$ cat src/rtl/benes_ctrl_loader.sv
// Control-bit loader for a SIZE-port Benes network.
//
// Holds a shadow bank and an active bank of per-switch cross/bar bits.
// A host streams one control word per stage into the shadow bank. Once a
// complete set has been loaded, a commit request copies shadow into active
// in one step, but only while the network reports that it is drained.
//
// Ports:
//   clk, rst_n  : clock, asynchronous active-low reset
//   cfg_valid   : control word valid
//   cfg_ready   : loader accepts a word this cycle (LOAD state only)
//   cfg_stage   : target stage index of the word
//   cfg_bits    : per-switch bits, 1 = cross, 0 = bar
//   cfg_last    : final word of the set
//   commit_req  : level request to activate the loaded set
//   net_idle    : network pipeline empty
//   commit_ack  : one-cycle pulse, visible together with the new sw_ctrl
//   sw_ctrl     : active bank, bits [s*SWITCH_NUM +: SWITCH_NUM] drive stage s
//   cfg_err     : sticky set-level error, cleared by a commit or reset
//   cfg_epoch   : count of completed commits (wraps)
module benes_ctrl_loader #(
  parameter int SIZE       = 32,
  parameter int SWITCH_NUM = SIZE / 2,
  parameter int STAGE_NUM  = 2 * $clog2(SIZE) - 1,
  parameter int STG_W      = $clog2(STAGE_NUM),
  parameter int EPOCH_W    = 8
) (
  input  logic                            clk,
  input  logic                            rst_n,
  input  logic                            cfg_valid,
  output logic                            cfg_ready,
  input  logic [STG_W-1:0]                cfg_stage,
  input  logic [SWITCH_NUM-1:0]           cfg_bits,
  input  logic                            cfg_last,
  input  logic                            commit_req,
  input  logic                            net_idle,
  output logic                            commit_ack,
  output logic [STAGE_NUM*SWITCH_NUM-1:0] sw_ctrl,
  output logic                            cfg_err,
  output logic [EPOCH_W-1:0]              cfg_epoch
);

  typedef enum logic [1:0] {
    LOAD  = 2'd0,
    ARMED = 2'd1,
    SWAP  = 2'd2
  } state_t;

  state_t                            state_q, state_d;
  logic [STAGE_NUM*SWITCH_NUM-1:0]   shadow_q, shadow_d;
  logic [STAGE_NUM*SWITCH_NUM-1:0]   active_q, active_d;
  logic [STAGE_NUM-1:0]              mask_q, mask_d;
  logic [STAGE_NUM-1:0]              mask_upd;
  logic                              ack_q, ack_d;
  logic                              err_q, err_d;
  logic [EPOCH_W-1:0]                epoch_q, epoch_d;
  logic                              stage_ok;

  always_comb begin
    state_d   = state_q;
    shadow_d  = shadow_q;
    active_d  = active_q;
    mask_d    = mask_q;
    mask_upd  = mask_q;
    ack_d     = 1'b0;
    err_d     = err_q;
    epoch_d   = epoch_q;
    cfg_ready = 1'b0;
    stage_ok  = 32'(cfg_stage) < STAGE_NUM;

    case (state_q)
      LOAD: begin
        cfg_ready = 1'b1;
        if (cfg_valid) begin
          if (stage_ok) begin
            for (int unsigned s = 0; s < STAGE_NUM; s++) begin
              if (32'(cfg_stage) == s) begin
                shadow_d[s*SWITCH_NUM +: SWITCH_NUM] = cfg_bits;
                mask_upd[s] = 1'b1;
              end
            end
          end else begin
            err_d = 1'b1;
          end
          mask_d = mask_upd;
          // The completeness test includes the word accepted this cycle.
          if (cfg_last) begin
            if (&mask_upd) begin
              state_d = ARMED;
            end else begin
              err_d  = 1'b1;
              mask_d = '0;
            end
          end
        end
      end

      ARMED: begin
        if (commit_req && net_idle) begin
          state_d = SWAP;
        end
      end

      SWAP: begin
        active_d = shadow_q;
        mask_d   = '0;
        epoch_d  = epoch_q + EPOCH_W'(1);
        err_d    = 1'b0;
        ack_d    = 1'b1;
        state_d  = LOAD;
      end

      default: begin
        state_d = LOAD;
      end
    endcase
  end

  always_ff @(posedge clk or negedge rst_n) begin
    if (!rst_n) begin
      state_q  <= LOAD;
      shadow_q <= '0;
      active_q <= '0;
      mask_q   <= '0;
      ack_q    <= 1'b0;
      err_q    <= 1'b0;
      epoch_q  <= '0;
    end else begin
      state_q  <= state_d;
      shadow_q <= shadow_d;
      active_q <= active_d;
      mask_q   <= mask_d;
      ack_q    <= ack_d;
      err_q    <= err_d;
      epoch_q  <= epoch_d;
    end
  end

  assign sw_ctrl    = active_q;
  assign commit_ack = ack_q;
  assign cfg_err    = err_q;
  assign cfg_epoch  = epoch_q;

endmodule
$ cat config.mk
export PLATFORM = asap7
export DESIGN_NAME = benes_ctrl_loader
export DESIGN_NICKNAME = d
export VERILOG_FILES = /design/src/rtl/benes_ctrl_loader.sv
export SDC_FILE = /design/constraint.sdc
export NUM_CORES = 1
export LEC_CHECK = 0
export BUFFER_PORTS_ARGS = -buffer_cell BUFx2_ASAP7_75t_R
export CORE_MARGIN = 1.5
export CORE_UTILIZATION = 25
export CORNER = TC
export CTS_CLUSTER_SIZE = 14
export DETAILED_ROUTE_END_ITERATION = 10
export PLACE_DENSITY = 0.52
export SYNTH_ARGS = -nofsm -noshare
export SYNTH_HDL_FRONTEND = slang
export SYNTH_SLANG_ARGS = --single-unit
$ cat constraint.sdc
# times in ps, capacitances in fF
create_clock -name clk -period 340 [get_ports clk]
set_input_delay 34 -clock clk [delete_from_list [all_inputs] [get_ports clk]]
set_output_delay 34 -clock clk [all_outputs]
set_load 5 [all_outputs]
$ cat asap7_excerpts/config.mk
# Excerpt of asap7/config.mk
# A value set with ?= is a default, which the design's own settings replace.
export DONT_USE_CELLS          = *x1p*_ASAP7* *xp*_ASAP7*
export DONT_USE_CELLS          += SDF* ICG*
export IO_PLACER_H             ?= M4
export IO_PLACER_V             ?= M5
export MIN_ROUTING_LAYER       ?= M2
export MIN_CLK_ROUTING_LAYER   ?= M4
export MAX_ROUTING_LAYER       ?= M7
$ cat asap7_excerpts/tech.lef
# Excerpt of asap7/lef/asap7_tech_1x_201209.lef
LAYER M2
  TYPE ROUTING ;
  DIRECTION HORIZONTAL ;
  WIDTH 0.018 ;
  PITCH 0.045 0.036 ;
END M2
LAYER M3
  TYPE ROUTING ;
  DIRECTION VERTICAL ;
  PITCH 0.036 ;
  WIDTH 0.018 ;
END M3
LAYER M4
  TYPE ROUTING ;
  DIRECTION HORIZONTAL ;
  PITCH 0.048 ;
  WIDTH 0.024 ;
END M4
LAYER M5
  TYPE ROUTING ;
  DIRECTION VERTICAL ;
  PITCH 0.048 ;
  WIDTH 0.024 ;
END M5
LAYER M6
  TYPE ROUTING ;
  DIRECTION HORIZONTAL ;
  PITCH 0.064 ;
  WIDTH 0.032 ;
END M6
LAYER M7
  TYPE ROUTING ;
  DIRECTION VERTICAL ;
  PITCH 0.064 ;
  WIDTH 0.032 ;
  TYPE ROUTING ;
  DIRECTION VERTICAL ;
END M7
# Excerpt of asap7/lef/asap7sc7p5t_28_R_1x_220121a.lef
SITE asap7sc7p5t
  CLASS CORE ;
  SIZE 0.054 BY 0.270 ;
END asap7sc7p5t
$ cat asap7_excerpts/setRC.tcl
# Excerpt of asap7/setRC.tcl
# kohm/um and fF/um, for estimates until the routed wires are extracted.
set_layer_rc -layer M2 -resistance 4.62311E-02 -capacitance 1.84542E-01
set_layer_rc -layer M3 -resistance 3.63251E-02 -capacitance 1.53955E-01
set_layer_rc -layer M4 -resistance 2.03083E-02 -capacitance 1.89434E-01
set_layer_rc -layer M5 -resistance 1.93005E-02 -capacitance 1.71593E-01
set_layer_rc -layer M6 -resistance 1.18619E-02 -capacitance 1.76146E-01
set_layer_rc -layer M7 -resistance 1.25311E-02 -capacitance 1.47030E-01
set_wire_rc -signal -resistance 3.23151E-02 -capacitance 1.73323E-01
set_wire_rc -clock -resistance 5.13971E-02 -capacitance 1.44549E-01
$ cat asap7_excerpts/cells.lib
/* Excerpt of the cell library that the flow read, with its values unchanged. Cells: for some kinds
   of gate, the type with the most instances after synthesis of the first run. It also covers part
   of the worst setup path after synthesis of the first run. Some of that path's arcs have their
   delay table, in full. All files have the units and conditions of the first. Other cells,
   attributes and tables are omitted. */
/* asap7/lib/NLDM/asap7sc7p5t_AO_RVT_TT_nldm_211120.lib.gz */
library (asap7sc7p5t_AO_RVT_TT_nldm_211120) {
  delay_model : table_lookup;
  capacitive_load_unit (1,ff);
  leakage_power_unit : "1pW";
  time_unit : "1ps";
  voltage_unit : "1V";
  nom_temperature : 25;
  nom_voltage : 0.7;
  operating_conditions (PVT_0P7V_25C) {
    process : 1;
    temperature : 25;
    voltage : 0.7;
  }
  cell (AO21x1_ASAP7_75t_R) {
    area : 0.08748;
    leakage_power () {
      value : 121.333;
    }
    pin (Y) {
      direction : output;
      function : "(A1 * A2) + (B)";
      max_capacitance : 46.08;
    }
    pin (A1) {
      direction : input;
      capacitance : 0.556025;
    }
    pin (A2) {
      direction : input;
      capacitance : 0.57002;
    }
    pin (B) {
      direction : input;
      capacitance : 0.570737;
    }
  }
}
/* asap7/lib/NLDM/asap7sc7p5t_INVBUF_RVT_TT_nldm_220122.lib.gz */
library (asap7sc7p5t_INVBUF_RVT_TT_nldm_211120) {
  cell (INVx1_ASAP7_75t_R) {
    area : 0.04374;
    leakage_power () {
      value : 51.1588;
    }
    pin (Y) {
      direction : output;
      function : "!A";
      max_capacitance : 46.08;
    }
    pin (A) {
      direction : input;
      capacitance : 0.619928;
    }
  }
}
/* asap7/lib/NLDM/asap7sc7p5t_OA_RVT_TT_nldm_211120.lib.gz */
library (asap7sc7p5t_OA_RVT_TT_nldm_211120) {
  cell (OA21x2_ASAP7_75t_R) {
    area : 0.10206;
    leakage_power () {
      value : 177.822;
    }
    pin (Y) {
      direction : output;
      function : "(A1 * B) + (A2 * B)";
      max_capacitance : 92.16;
    }
    pin (A1) {
      direction : input;
      capacitance : 0.554684;
    }
    pin (A2) {
      direction : input;
      capacitance : 0.584891;
    }
    pin (B) {
      direction : input;
      capacitance : 0.572654;
    }
  }
}
/* asap7/lib/NLDM/asap7sc7p5t_SEQ_RVT_TT_nldm_220123.lib */
library (asap7sc7p5t_SEQ_RVT_TT_nldm_220123) {
  cell (DFFASRHQNx1_ASAP7_75t_R) {
    area : 0.37908;
    leakage_power () {
      value : 288.555;
    }
    pin (QN) {
      direction : output;
      function : "IQN";
      max_capacitance : 46.08;
    }
    pin (CLK) {
      direction : input;
      capacitance : 0.462899;
    }
    pin (D) {
      direction : input;
      capacitance : 0.561679;
    }
    pin (RESETN) {
      direction : input;
      capacitance : 0.73979;
    }
    pin (SETN) {
      direction : input;
      capacitance : 1.07945;
    }
    ff (IQN,IQNN) {
      clear : "!SETN";
      clocked_on : "CLK";
      next_state : "!D";
      preset : "!RESETN";
    }
  }
}
/* asap7/lib/NLDM/asap7sc7p5t_SIMPLE_RVT_TT_nldm_211120.lib.gz */
library (asap7sc7p5t_SIMPLE_RVT_TT_nldm_211120) {
  lu_table_template (delay_template_7x7_x1) {
    variable_1 : input_net_transition;
    variable_2 : total_output_net_capacitance;
  }
  cell (AND2x2_ASAP7_75t_R) {
    area : 0.08748;
    pin (Y) {
      direction : output;
      function : "(A * B)";
      max_capacitance : 92.16;
      timing () {
        related_pin : "B";
        timing_sense : positive_unate;
        timing_type : combinational;
        cell_rise (delay_template_7x7_x1) {
          index_1 ("5, 10, 20, 40, 80, 160, 320");
          index_2 ("1.44, 2.88, 5.76, 11.52, 23.04, 46.08, 92.16");
          values ( \
            "19.3874, 22.9997, 29.2926, 41.028, 63.9819, 109.645, 200.823", \
            "21.042, 24.6474, 30.9179, 42.684, 65.5665, 111.298, 202.421", \
            "24.0901, 27.6689, 33.958, 45.7099, 68.6626, 114.338, 205.529", \
            "29.1856, 32.8519, 39.2134, 50.9233, 73.883, 119.549, 210.757", \
            "35.9253, 39.6315, 46.0417, 57.8838, 80.9535, 126.654, 217.862", \
            "44.7857, 48.6958, 55.1477, 66.9493, 90.0904, 136.087, 227.247", \
            "55.5272, 59.9823, 66.7524, 78.5316, 101.355, 147.208, 238.648" \
          );
        }
      }
    }
    pin (A) {
      direction : input;
      capacitance : 0.483326;
    }
    pin (B) {
      direction : input;
      capacitance : 0.526322;
    }
  }
  cell (NAND2x1_ASAP7_75t_R) {
    area : 0.08748;
    leakage_power () {
      value : 91.2355;
    }
    pin (Y) {
      direction : output;
      function : "(!A) + (!B)";
      max_capacitance : 46.08;
      timing () {
        related_pin : "B";
        timing_sense : negative_unate;
        timing_type : combinational;
        cell_fall (delay_template_7x7_x1) {
          index_1 ("5, 10, 20, 40, 80, 160, 320");
          index_2 ("0.72, 1.44, 2.88, 5.76, 11.52, 23.04, 46.08");
          values ( \
            "6.5223, 8.65977, 12.8212, 21.0656, 37.5115, 70.413, 136.198", \
            "8.14373, 10.2745, 14.4145, 22.6994, 39.1016, 72.107, 137.834", \
            "10.2158, 13.1088, 17.7457, 25.9856, 42.3784, 75.3163, 141.036", \
            "12.9037, 16.8992, 23.1671, 32.7547, 49.335, 82.1571, 147.899", \
            "15.9811, 21.3879, 30.0204, 43.0511, 62.8081, 95.4389, 161.352", \
            "19.2702, 26.6206, 38.4652, 56.308, 82.4591, 122.475, 188.335", \
            "21.6028, 31.7518, 47.6553, 72.2157, 108.6, 161.703, 241.635" \
          );
        }
      }
    }
    pin (A) {
      direction : input;
      capacitance : 0.990183;
    }
    pin (B) {
      direction : input;
      capacitance : 0.990331;
    }
  }
}
# Use of the excerpt's cells after synthesis of the first run
# cell_type count total_area_um2
set synth_cell_usage {}
lappend synth_cell_usage {DFFASRHQNx1 309 117.136}
lappend synth_cell_usage {OA21x2 200 20.412}
lappend synth_cell_usage {NAND2x1 197 17.234}
lappend synth_cell_usage {INVx1 163 7.130}
lappend synth_cell_usage {AO21x1 101 8.835}
lappend synth_cell_usage {AND2x2 6 0.525}
lappend synth_cell_usage {{types not in the excerpt (20)} 244 22.176}
lappend synth_cell_usage {{all cells} 1220 193.447}

# Worst setup path after synthesis of the first run, arc by arc
# Ideal clock, no wire load.
dict set report synth_launch {
  kind {register to register}
  launch_clock_arrival_ps 0.0
}
# cell_type pins edges input_transition_ps fanout output_load_fF cell_delay_ps
set synth_path_arcs {}
lappend synth_path_arcs {DFFASRHQNx1 CLK->QN rise->rise 0.0 6 3.83 67.9}
lappend synth_path_arcs {AND2x2 B->Y rise->rise 47.2 2 5.99 40.9}
lappend synth_path_arcs {NAND2x1 B->Y rise->fall 31.7 4 2.07 17.8}
lappend synth_path_arcs {BUFx2 A->Y fall->fall 21.3 10 6.93 34.4}
lappend synth_path_arcs {OR3x1 A->Y fall->fall 27.6 5 3.58 43.8}
lappend synth_path_arcs {BUFx2 A->Y fall->fall 30.7 10 9.90 42.6}
lappend synth_path_arcs {NAND2x1 B->Y fall->rise 37.4 1 0.57 16.3}
lappend synth_path_arcs {OA21x2 B->Y rise->rise 17.6 1 0.56 22.4}
dict set report synth_capture {
  arrival_ps 286.2
  t_required_ps 321.1
  setup_slack_ps 35.0
}

==> results.md, run 1 <==
- Power per standard cell area: 12040 nW/um2
- Comb power frac: 23.7%
- Yosys top cell by area: DFFASRHQNx1
- Tcrit/Tclk final: 93.81%
- Area Growth Syn to Fin: 23.00%
- Hold Buf Count CTS: 47
- Worst hold slack: 2.758 ps
- Worst EP required: 413 ps
- Top post-synthesis cells by area: DFFASRHQNx1, OA21x2, NAND2x1
- Clock transition at path regs: 14 ps
- Syn avg cell area: 0.1586 um2
- Routability-driven placement congestion ratio: 0.5268
- Reg2reg end: sw_ctrl[100]
- DRC: 0
- Latest clock arrival within the worst-skew pair: 99 ps
- Final setup viols: 0
- Reg2reg path depth: 6
- First-pass GRT wire length: 7244 um
- Die H: 30.82 um
- Crit path largest cell delay: 69 ps
- Switching share of total power: between 30% and 40%
- R2R Setup Slk: ~21 ps
- Crit Path Max Fanout: 43
- Most used DFF post-synth: DFFASRHQNx1
- GRT Overall Usage: 6.138%
- Cell Chain, Critical Path: INVx1 -> NAND2x1 -> INVx4 -> BUFx6f -> NAND2x1 -> OA21x2
- Yosys reg bits: 309
- Clock power frac: 32.0%
- Initial DRC Count: 246
- Vias in the first global route: about 11000
- Initial core utilization: 25.31%
- Maxcap violations: 0
- Pins Over Slew Limit: 0
- Ys Warns: 1
- RSZ-0062 raised after global routing: no
- Core region area: 764.4 um2
- Status: completed
- Net Switching: around 910 uW
- Achievable Freq: 3135 MHz
- Type of the worst setup path: reg -> reg
- Post-Route Skew: 12.33 ps
- Post-synth top cells: DFFASRHQNx1, OA21x2, NAND2x1
- Via Count: 12600
- Share of cells above drive strength 1: between 30% and 40%
- Headroom to the max-slew limit: 9.419%
- Ys async rst share: 100.0%
- CTS sink count: 309
- CTS tree: done
- Die area: roughly 950 um2
- Mapped Area: 193.4 um2
- Mapped Cells: 1220
- Routed WL: 4963 um
- CTS H-Tree Depth: 1
- CP max stage cell: DFFASRHQNx1
- Final antenna-violating net count: 0
- Worst Tran Pin Value: just under 300 ps
- Grt ovf: 0
- Number of cells on the critical path: 6
- Worst Hold Class: in -> reg
- Hpwl dp: about 3200 um
- Worst path bufs/invs: 3
- Hold path cells: 3
- Die W: ~31 um
- Nets: 1767
- Io pins: roughly 180
- Min-delay src: cfg_bits[15]
- Num rows: roughly 100
- Setup bufs post-CTS: 0
- Worst Setup Start Kind: flip-flop
- Wirelength per Cell: 2.484 um
- Max IR drop VDD: 4478 uV
- Sink of the worst hold path: shadow_q[47]
- Seq pwr share: roughly 44%
- Longest Clk Path Bufs: 3
- Largest net degree at the start of global routing: a little under 70
- Fillers: 3466
- Largest delay share family, worst path: buffers and inverters
- Leak pwr: 161.6 nW
- Cts bufs inserted: 26
- Worst r2r src: state_q[1]
- TNS Setup: 0 ps
- Crit end category: flip-flop
- Pre-antenna DRT Iters: 4
- Root buffer cell: BUFx8
- I/O Buffers: 180
- Netlist cell types: 26
- Most frequent cell on the critical path: NAND2x1
- Most numerous cell in the Yosys netlist: DFFASRHQNx1
- Final hold vios: 0
- Via-to-Cell Ratio: 6.307
- N_diodes: 0
- Area share of the largest cell type after synthesis: 60.55%
- Register area share after synthesis: 60.55%
- Critical path arrival: 392 ps
- Fin crit period: between 300 and 400 ps
- Internal power: 1.957 mW
through the flow:
stage               instances  util (%)  area, um2  setup slack [ps]  power [mW]
CTS                      1995     31.10      237.7             31.25       2.890
global placement         1919     29.51      225.6             36.10       1.955
detailed placement       1919     29.51      225.6             32.38       1.957
finish                   1998     31.13      237.9             21.04       2.864
global route             1998     31.13      237.9             12.36       2.962
floorplan                1528         -      206.9             34.98       1.783
cells in the final DEF, fill, tap and decap left out, types with 6 or more instances in the layout:
master	count
DFFASRHQNx1	309
TIEHIx1	309
BUFx2	229
OA21x2	200
NAND2x1	197
INVx1	162
NOR2x1	101
AO21x1	101
BUFx16f	24
BUFx3	22
OR3x1	17
BUFx6f	15
OR2x2	10
XNOR2x2	8
AND2x2	6
area by class of cell:
| type | instances | area [um2] | share of cell area [%] |
|---|---|---|---|
| Tap cell | 256 | 7.465 | 3.137 |
| Clock inverter | 1 | 0.3499 | 0.1471 |
| Inverter | 163 | 7.173 | 3.015 |
| Timing Repair Buffer | 267 | 21.08 | 8.860 |
| Multi-Input combinational cell | 665 | 62.93 | 26.45 |
| Sequential cell | 309 | 117.1 | 49.23 |
| Clock buffer | 28 | 8.296 | 3.487 |
| Tie cell | 309 | 13.52 | 5.680 |
how the worst max path moves through the flow:
| stage | slack (ps) | startpoint | to |
|---|---|---|---|
| 2_1_floorplan | 35 | state_q[0] | shadow_q[17] |
| 3_3_place_gp | 36 | cfg_stage[0] | mask_q[7] |
| 3_5_place_dp | 32 | cfg_stage[0] | mask_q[7] |
| 4_1_cts | 31 | state_q[0] | shadow_q[97] |
| 5_1_grt | 12 | state_q[1] | sw_ctrl[100] |
| 6_report | 21 | state_q[1] | sw_ctrl[100] |
registers in the layout (all words and copies together) (netlist names):
name / flops
cfg_epoch: 8
cfg_err: 1
commit_ack: 1
mask_q: 9
shadow_q: 144
state_q: 2
sw_ctrl: 144
logic make-up after synthesis:
family	after synthesis	share of synthesized area, %
and+or+nand+nor	340	15.48
AOI/OAI and AO/OA	317	16.39
other	1	0.02261
buffers and inverters	245	6.896
DFF	309	60.55
xor gates and xnor gates	8	0.6632
worst register-to-register path: cells and delay by family (launching register included):
kind | cells | stage delay (ps)
compound gates | 1 | 27
simple gates | 2 | 94
buf+inv | 3 | 103
flops | 1 | 69
power groups by stage:
stage / clock network, mW / registers, mW / logic (mW)
global route: 0.967 / 1.28 / 0.714
floorplan: 0 / 1.27 / 0.513
finish: 0.917 / 1.27 / 0.678
CTS: 0.935 / 1.27 / 0.686
global placement: 0 / 1.29 / 0.667
detailed placement: 0 / 1.29 / 0.672
layer usage:
metal	track usage (%)	wire length, um	share of wire (%)
M2	14.44	1998	40
M3	12.71	2469	50
M4	1.394	319	6.4
M5	1.319	176	3.5
M6	0	0	0
M7	0	0	0
No activity file was read; power rests on OpenSTA's default activity.
==> inputs of run 2 (changes only) <==
--- a/config.mk
+++ b/config.mk
@@ -5,7 +5,8 @@
 export SDC_FILE = /design/constraint.sdc
 export NUM_CORES = 1
 export LEC_CHECK = 0
-export BUFFER_PORTS_ARGS = -buffer_cell BUFx2_ASAP7_75t_R
+export BUFFER_PORTS_ARGS = -buffer_cell BUFx3_ASAP7_75t_R
+export CAP_MARGIN = 20
 export CORE_MARGIN = 1.5
 export CORE_UTILIZATION = 25
 export CORNER = TC
==> results.md, run 2 (synthesis gave the netlist of run 1 again) <==
- N_diodes: 0 (unchanged)
- Die W: 30.82 um (unchanged)
- Area post-placement: 227.9 um2 (+1.1%)
- Power per standard cell area: 12030 nW/um2 (-0.10%)
- Tcrit/Tclk final: 91.33% (-2.5 points)
- Via Count: 12770 (+1.3%)
- Initial DRC Count: 385 (+57%)
- Fillers: 3478 (+0.35%)
- Crit path largest cell delay: 76 ps (+6 ps)
- Core region area: 764.4 um2 (unchanged)
- Achievable Freq: 3220 MHz (+2.7%)
- Cts bufs inserted: 26 (unchanged)
- Hpwl dp: 3213 um (about the same)
- Switching share of total power: 31.41% (-0.24 points)
- Wirelength per Cell: 2.579 um (+3.8%)
- First-pass GRT wire length: 7510 um (+3.7%)
- Crit Path Max Fanout: 21 (-51%)
- Largest delay share family, worst path: simple AND/OR/NAND/NOR gates
- Internal power: 1.996 mW (+2.0%)
- Seq pwr share: 43.6% (-0.7 points)
- RSZ-0062 raised after global routing: no
- Fin crit period: 310.5 ps (-8.441 ps)
- Root buffer cell: BUFx8
- Share of cells above drive strength 1: 31.14% (+0.83 points)
- Die area: 949.7 um2 (unchanged)
- Clock transition at path regs: 13 ps (about the same)
- Routability-driven placement congestion ratio: 0.5272 (about the same)
- I/O Buffers: 180 (unchanged)
- TNS Setup: 0 ps (unchanged)
- Most frequent cells in the layout: DFFASRHQNx1, TIEHIx1, OA21x2, BUFx3, NAND2x1
- Final antenna-violating net count: 0 (unchanged)
- Initial core utilization: 25.31% (unchanged)
- Net Switching: 914.4 uW (+0.84%)
- Maxcap violations: 0 (unchanged)
- CTS tree: done
- Die H: 30.82 um (unchanged)
- Worst Tran Pin Value: 105.1 ps (-184.8 ps)
- Cell Chain, Critical Path: AND2x2 -> NAND2x1 -> BUFx3 -> OR2x2 -> BUFx3 -> NAND2x1 -> OA21x2
- Type of the worst setup path: reg -> reg
- Grt ovf: 0 (unchanged)
- Final hold vios: 0 (unchanged)
- Largest net degree at the start of global routing: 54 (-21%)
- Max IR drop VDD: 4521 uV (+0.96%)
- Io pins: 181 (unchanged)
- Critical path arrival: 383 ps (-9 ps)
- CTS H-Tree Depth: 1 (unchanged)
- Nets: 1788 (+1.2%)
- GRT Overall Usage: 6.442% (+0.30 points)
- CTS sink count: 309 (unchanged)
- Design area: 242.1 um2 (+1.7%)
- Setup bufs post-CTS: 0 (unchanged)
- Longest Clk Path Bufs: 3 (unchanged)
- Worst path bufs/invs: 2 (-1)
- Worst EP required: 413 ps (about the same)
- CP max stage cell: DFFASRHQNx1
- Final setup viols: 0 (unchanged)
- Routed WL: 5206 um (+4.9%)
- Area Growth Syn to Fin: 25.14%
- Vias in the first global route: 11410 (+1.3%)
- Leak pwr: 170.9 nW (+5.7%)
- Latest clock arrival within the worst-skew pair: 98 ps (about the same)
- Comb power frac: 24.7% (+1.0 points)
- Num rows: 102 (unchanged)
- Via-to-Cell Ratio: 6.325 (+0.29%)
- Clock power frac: 31.7% (-0.3 points)
- Post-Route Skew: 12.12 ps (-0.2134 ps)
- Pins Over Slew Limit: 0 (unchanged)
- Status: completed
- Worst Hold Class: in -> reg
- DRC: 0 (unchanged)
- Crit end category: flip-flop
- Pre-antenna DRT Iters: 3 (-1)
- Headroom to the max-slew limit: 67.15% (+58 points)
- Worst Setup Start Kind: flip-flop
[run 2: power groups by stage]
stage | logic (mW) | registers [mW] | clock network (mW)
final | 0.718 | 1.27 | 0.923
after global routing | 0.756 | 1.28 | 0.977
after CTS | 0.728 | 1.27 | 0.941
after detailed placement | 0.706 | 1.29 | 0
after global placement | 0.702 | 1.29 | 0
after floorplan | 0.513 | 1.27 | 0
[run 2: final timing paths]
path | startpoint | end | slack, ps | cells after the start
worst max-delay path | state_q[0] | shadow_q[97] | 29 | 7
max in group asynchronous | rst_n | sw_ctrl[35] | 268 | 5
worst min-delay path | cfg_bits[15] | shadow_q[143] | 3 | 4
min in group asynchronous | rst_n | shadow_q[99] | 19 | 5
worst max register to register | state_q[0] | shadow_q[97] | 29 | 7
worst min register to register | shadow_q[113] | sw_ctrl[113] | 60 | 2
[run 2: stage by stage]
step / std cells / hold slack [ps] / utilization [%] / setup slack [ps] / power [mW]
floorplan: 1528 / 12.84 / - / 34.98 / 1.783
global placement: 1917 / 49.05 / 29.82 / 31.90 / 1.989
detailed placement: 1917 / 48.48 / 29.82 / 29.37 / 1.992
CTS: 2018 / 0.004316 / 31.66 / 34.59 / 2.940
global route: 2019 / 0.2589 / 31.67 / 22.20 / 3.014
finish: 2019 / 2.800 / 31.67 / 29.48 / 2.911
[run 2: timing repair]
action	4_1_cts	5_1_grt
hold buffers	72	1
setup endpoints to repair	0	0
endpoints found under the hold margin	214	1
[run 2: area by class of cell]
class / count / area [um2] / area share, %
Sequential cell: 309 / 117.1 / 48.39
Multi-Input combinational cell: 665 / 62.93 / 26.00
Timing Repair Buffer: 288 / 25.14 / 10.38
Tie cell: 309 / 13.52 / 5.583
Clock buffer: 28 / 8.398 / 3.469
Tap cell: 256 / 7.465 / 3.084
Inverter: 163 / 7.173 / 2.963
Clock inverter: 1 / 0.3208 / 0.1325
[run 2: tightest hold or removal path: stages]
cell and delay [ps]:
BUFx2 15, BUFx2 17, BUFx3 20, OA21x2 24
[run 2: metal layers]
metal / vias to the layer above / routed length (um) / global-route usage, %
M1: 4560 / - / -
M2: 7444 / 2075 / 15.09
M3: 613 / 2607 / 13.45
M4: 154 / 365 / 1.382
M5: 0 / 157 / 1.398
M6: 0 / 0 / 0
M7: - / 0 / 0
==> inputs of run 3 (changes only) <==
==> constraint.sdc (replaced) <==
# times in ps, capacitances in fF
create_clock -name clk -period 340 [get_ports clk]
set_input_delay 51 -clock clk [delete_from_list [all_inputs] [get_ports clk]]
set_output_delay 51 -clock clk [all_outputs]
set_load 5 [all_outputs]
==> results.md, run 3 (synthesis gave the netlist of run 1 again) <==
- Status: completed
- Power per standard cell area: 12130 nW/um2 (+0.83%)
- Crit path largest cell delay: 69 ps (-6 ps)
- Tcrit/Tclk final: 94.54% (+3.2 points)
- RSZ-0062 raised after global routing: no
- Root buffer cell: BUFx8
- Pins Over Slew Limit: 0 (unchanged)
- Crit end category: flip-flop
- Final antenna-violating net count: 0 (unchanged)
- Wirelength per Cell: 2.457 um (-4.7%)
- Fin crit period: 321.4 ps (+10.90 ps)
- Worst EP required: 412 ps (about the same)
- Setup bufs post-CTS: 0 (unchanged)
- First-pass GRT wire length: 7123 um (-5.2%)
- Hpwl dp: 3191 um (-0.66%)
- Longest Clk Path Bufs: 3 (unchanged)
- Worst r2r src: state_q[1]
- Max IR drop VDD: 4487 uV (-0.75%)
- Min-delay src: cfg_stage[1]
- Worst path bufs/invs: 3 (+1)
- Via-to-Cell Ratio: 6.299 (-0.42%)
- Via Count: 12430 (-2.7%)
- Cell Chain, Critical Path: INVx1 -> NAND2x1 -> INVx4 -> BUFx12f -> NAND2x1 -> OA21x2
- Critical path arrival: 393 ps (+10 ps)
- Routed WL: 4847 um (-6.9%)
- Reg area: 117.1 um2 (unchanged)
- CP max stage cell: DFFASRHQNx1
- CTS sink count: 309 (unchanged)
- Most frequent cells in the layout: DFFASRHQNx1, TIEHIx1, OA21x2, BUFx3, NAND2x1
- Nets: 1742 (-2.6%)
- N_diodes: 0 (unchanged)
- Pre-antenna DRT Iters: 4 (+1)
- Largest net degree at the start of global routing: 57 (+5.6%)
- Fillers: 3456 (-0.63%)
- Num rows: 102 (unchanged)
- Worst Setup Start Kind: flip-flop
- Largest delay share family, worst path: buffers and inverters
- CTS tree: done
- CP Launch Point: state_q[1]
- Area Growth Syn to Fin: 23.40%
- I/O Buffers: 180 (unchanged)
- Final hold vios: 0 (unchanged)
- Initial DRC Count: 324 (-16%)
- TNS Setup: 0 ps (unchanged)
- GRT Overall Usage: 6.013% (-0.43 points)
- Most frequent cell on the critical path: NAND2x1
- Share of cells above drive strength 1: 29.30% (-1.8 points)
- DRC: 0 (unchanged)
- Maxcap violations: 0 (unchanged)
- Worst hold slack: 5.722 ps (+2.922 ps)
- Routability-driven placement congestion ratio: 0.5201 (-1.3%)
- Type of the worst setup path: reg -> reg
- Multi-input gate area: 62.93 um2 (unchanged)
- Worst Tran Pin Value: 172.7 ps (+67.59 ps)
- Initial core utilization: 25.31% (unchanged)
- Achievable Freq: 3111 MHz (-3.4%)
- Die H: 30.82 um (unchanged)
- Clock transition at path regs: 14 ps (about the same)
- Vias in the first global route: 11170 (-2.1%)
- CTS H-Tree Depth: 1 (unchanged)
- Latest clock arrival within the worst-skew pair: 97 ps (about the same)
- Worst Hold Class: in -> reg
- Final setup viols: 0 (unchanged)
- Io pins: 181 (unchanged)
- Leak pwr: 167.8 nW (-1.8%)
- Core region area: 764.4 um2 (unchanged)
- Post-Route Skew: 9.821 ps (-2.300 ps)
- Die area: 949.7 um2 (unchanged)
- Cts bufs inserted: 26 (unchanged)
- Headroom to the max-slew limit: 46.03% (-21 points)
- Grt ovf: 0 (unchanged)
- Die W: 30.82 um (unchanged)
- Crit Path Max Fanout: 56 (+170%)
==> run 3: changes by cell type in the layout (fill, tap and decap cells not counted), sizes merged <==
cell  previous run  this run
BUF            316       270
==> run 3: path summary, 6_finish.rpt <==
| path | endpoint | slack (ps) | cells after the start |
|---|---|---|---|
| max reg2reg | sw_ctrl[18] | 19 | 6 |
| max | sw_ctrl[18] | 19 | 6 |
| min reg2reg | mask_q[8] | 61 | 1 |
| max in group asynchronous | sw_ctrl[56] | 244 | 4 |
| min in group asynchronous | shadow_q[131] | 24 | 4 |
| min | mask_q[3] | 6 | 4 |
==> run 3: per-stage QoR <==
step	power, mW	util, %	instance area [um2]	setup slack (ps)	cells
6_report	2.894	31.23	238.7	18.58	1973
5_1_grt	2.997	31.23	238.7	3.310	1973
4_1_cts	2.925	31.22	238.7	18.49	1973
3_5_place_dp	1.992	29.83	228.0	20.71	1917
3_3_place_gp	1.988	29.83	228.0	22.47	1917
2_1_floorplan	1.783	-	206.9	28.50	1528
==> run 3: final cells by class <==
class / count / share of cell area, %
tie: 309 / 5.662
multi-input combinational: 665 / 26.36
tap: 256 / 3.127
sequential: 309 / 49.07
inverter: 163 / 3.005
timing repair buffer: 242 / 9.155
clock inverter: 1 / 0.1466
clock buffer: 28 / 3.475
==> run 3: power breakdown <==
| group | internal (mW) | total, mW | switching (mW) |
|---|---|---|---|
| Sequential | 1.13 | 1.27 | 0.135 |
| Combinational | 0.332 | 0.707 | 0.375 |
| Clock | 0.518 | 0.919 | 0.401 |
==> run 3: worst min-delay path, stage by stage <==
cell	delay (ps)
BUFx3	17
NAND2x1	15
OA21x2	24
OAI22x1	8
==> run 3: layer usage <==
layer / vias to the layer above / global-route usage (%) / wire length (um)
M7: - / 0 / 0
M6: 0 / 0 / 0
M5: 0 / 1.294 / 169
M4: 152 / 1.521 / 346
M3: 603 / 12.48 / 2419
M2: 7204 / 13.97 / 1912
M1: 4468 / - / -
==> run 3: timing repair <==
item | 4_1_cts | 5_1_grt
hold buffers | 27 | 0
gates resized for setup | 0 | 1
endpoints found under the setup margin | 0 | 12
hold endpoints to repair | 157 | 0
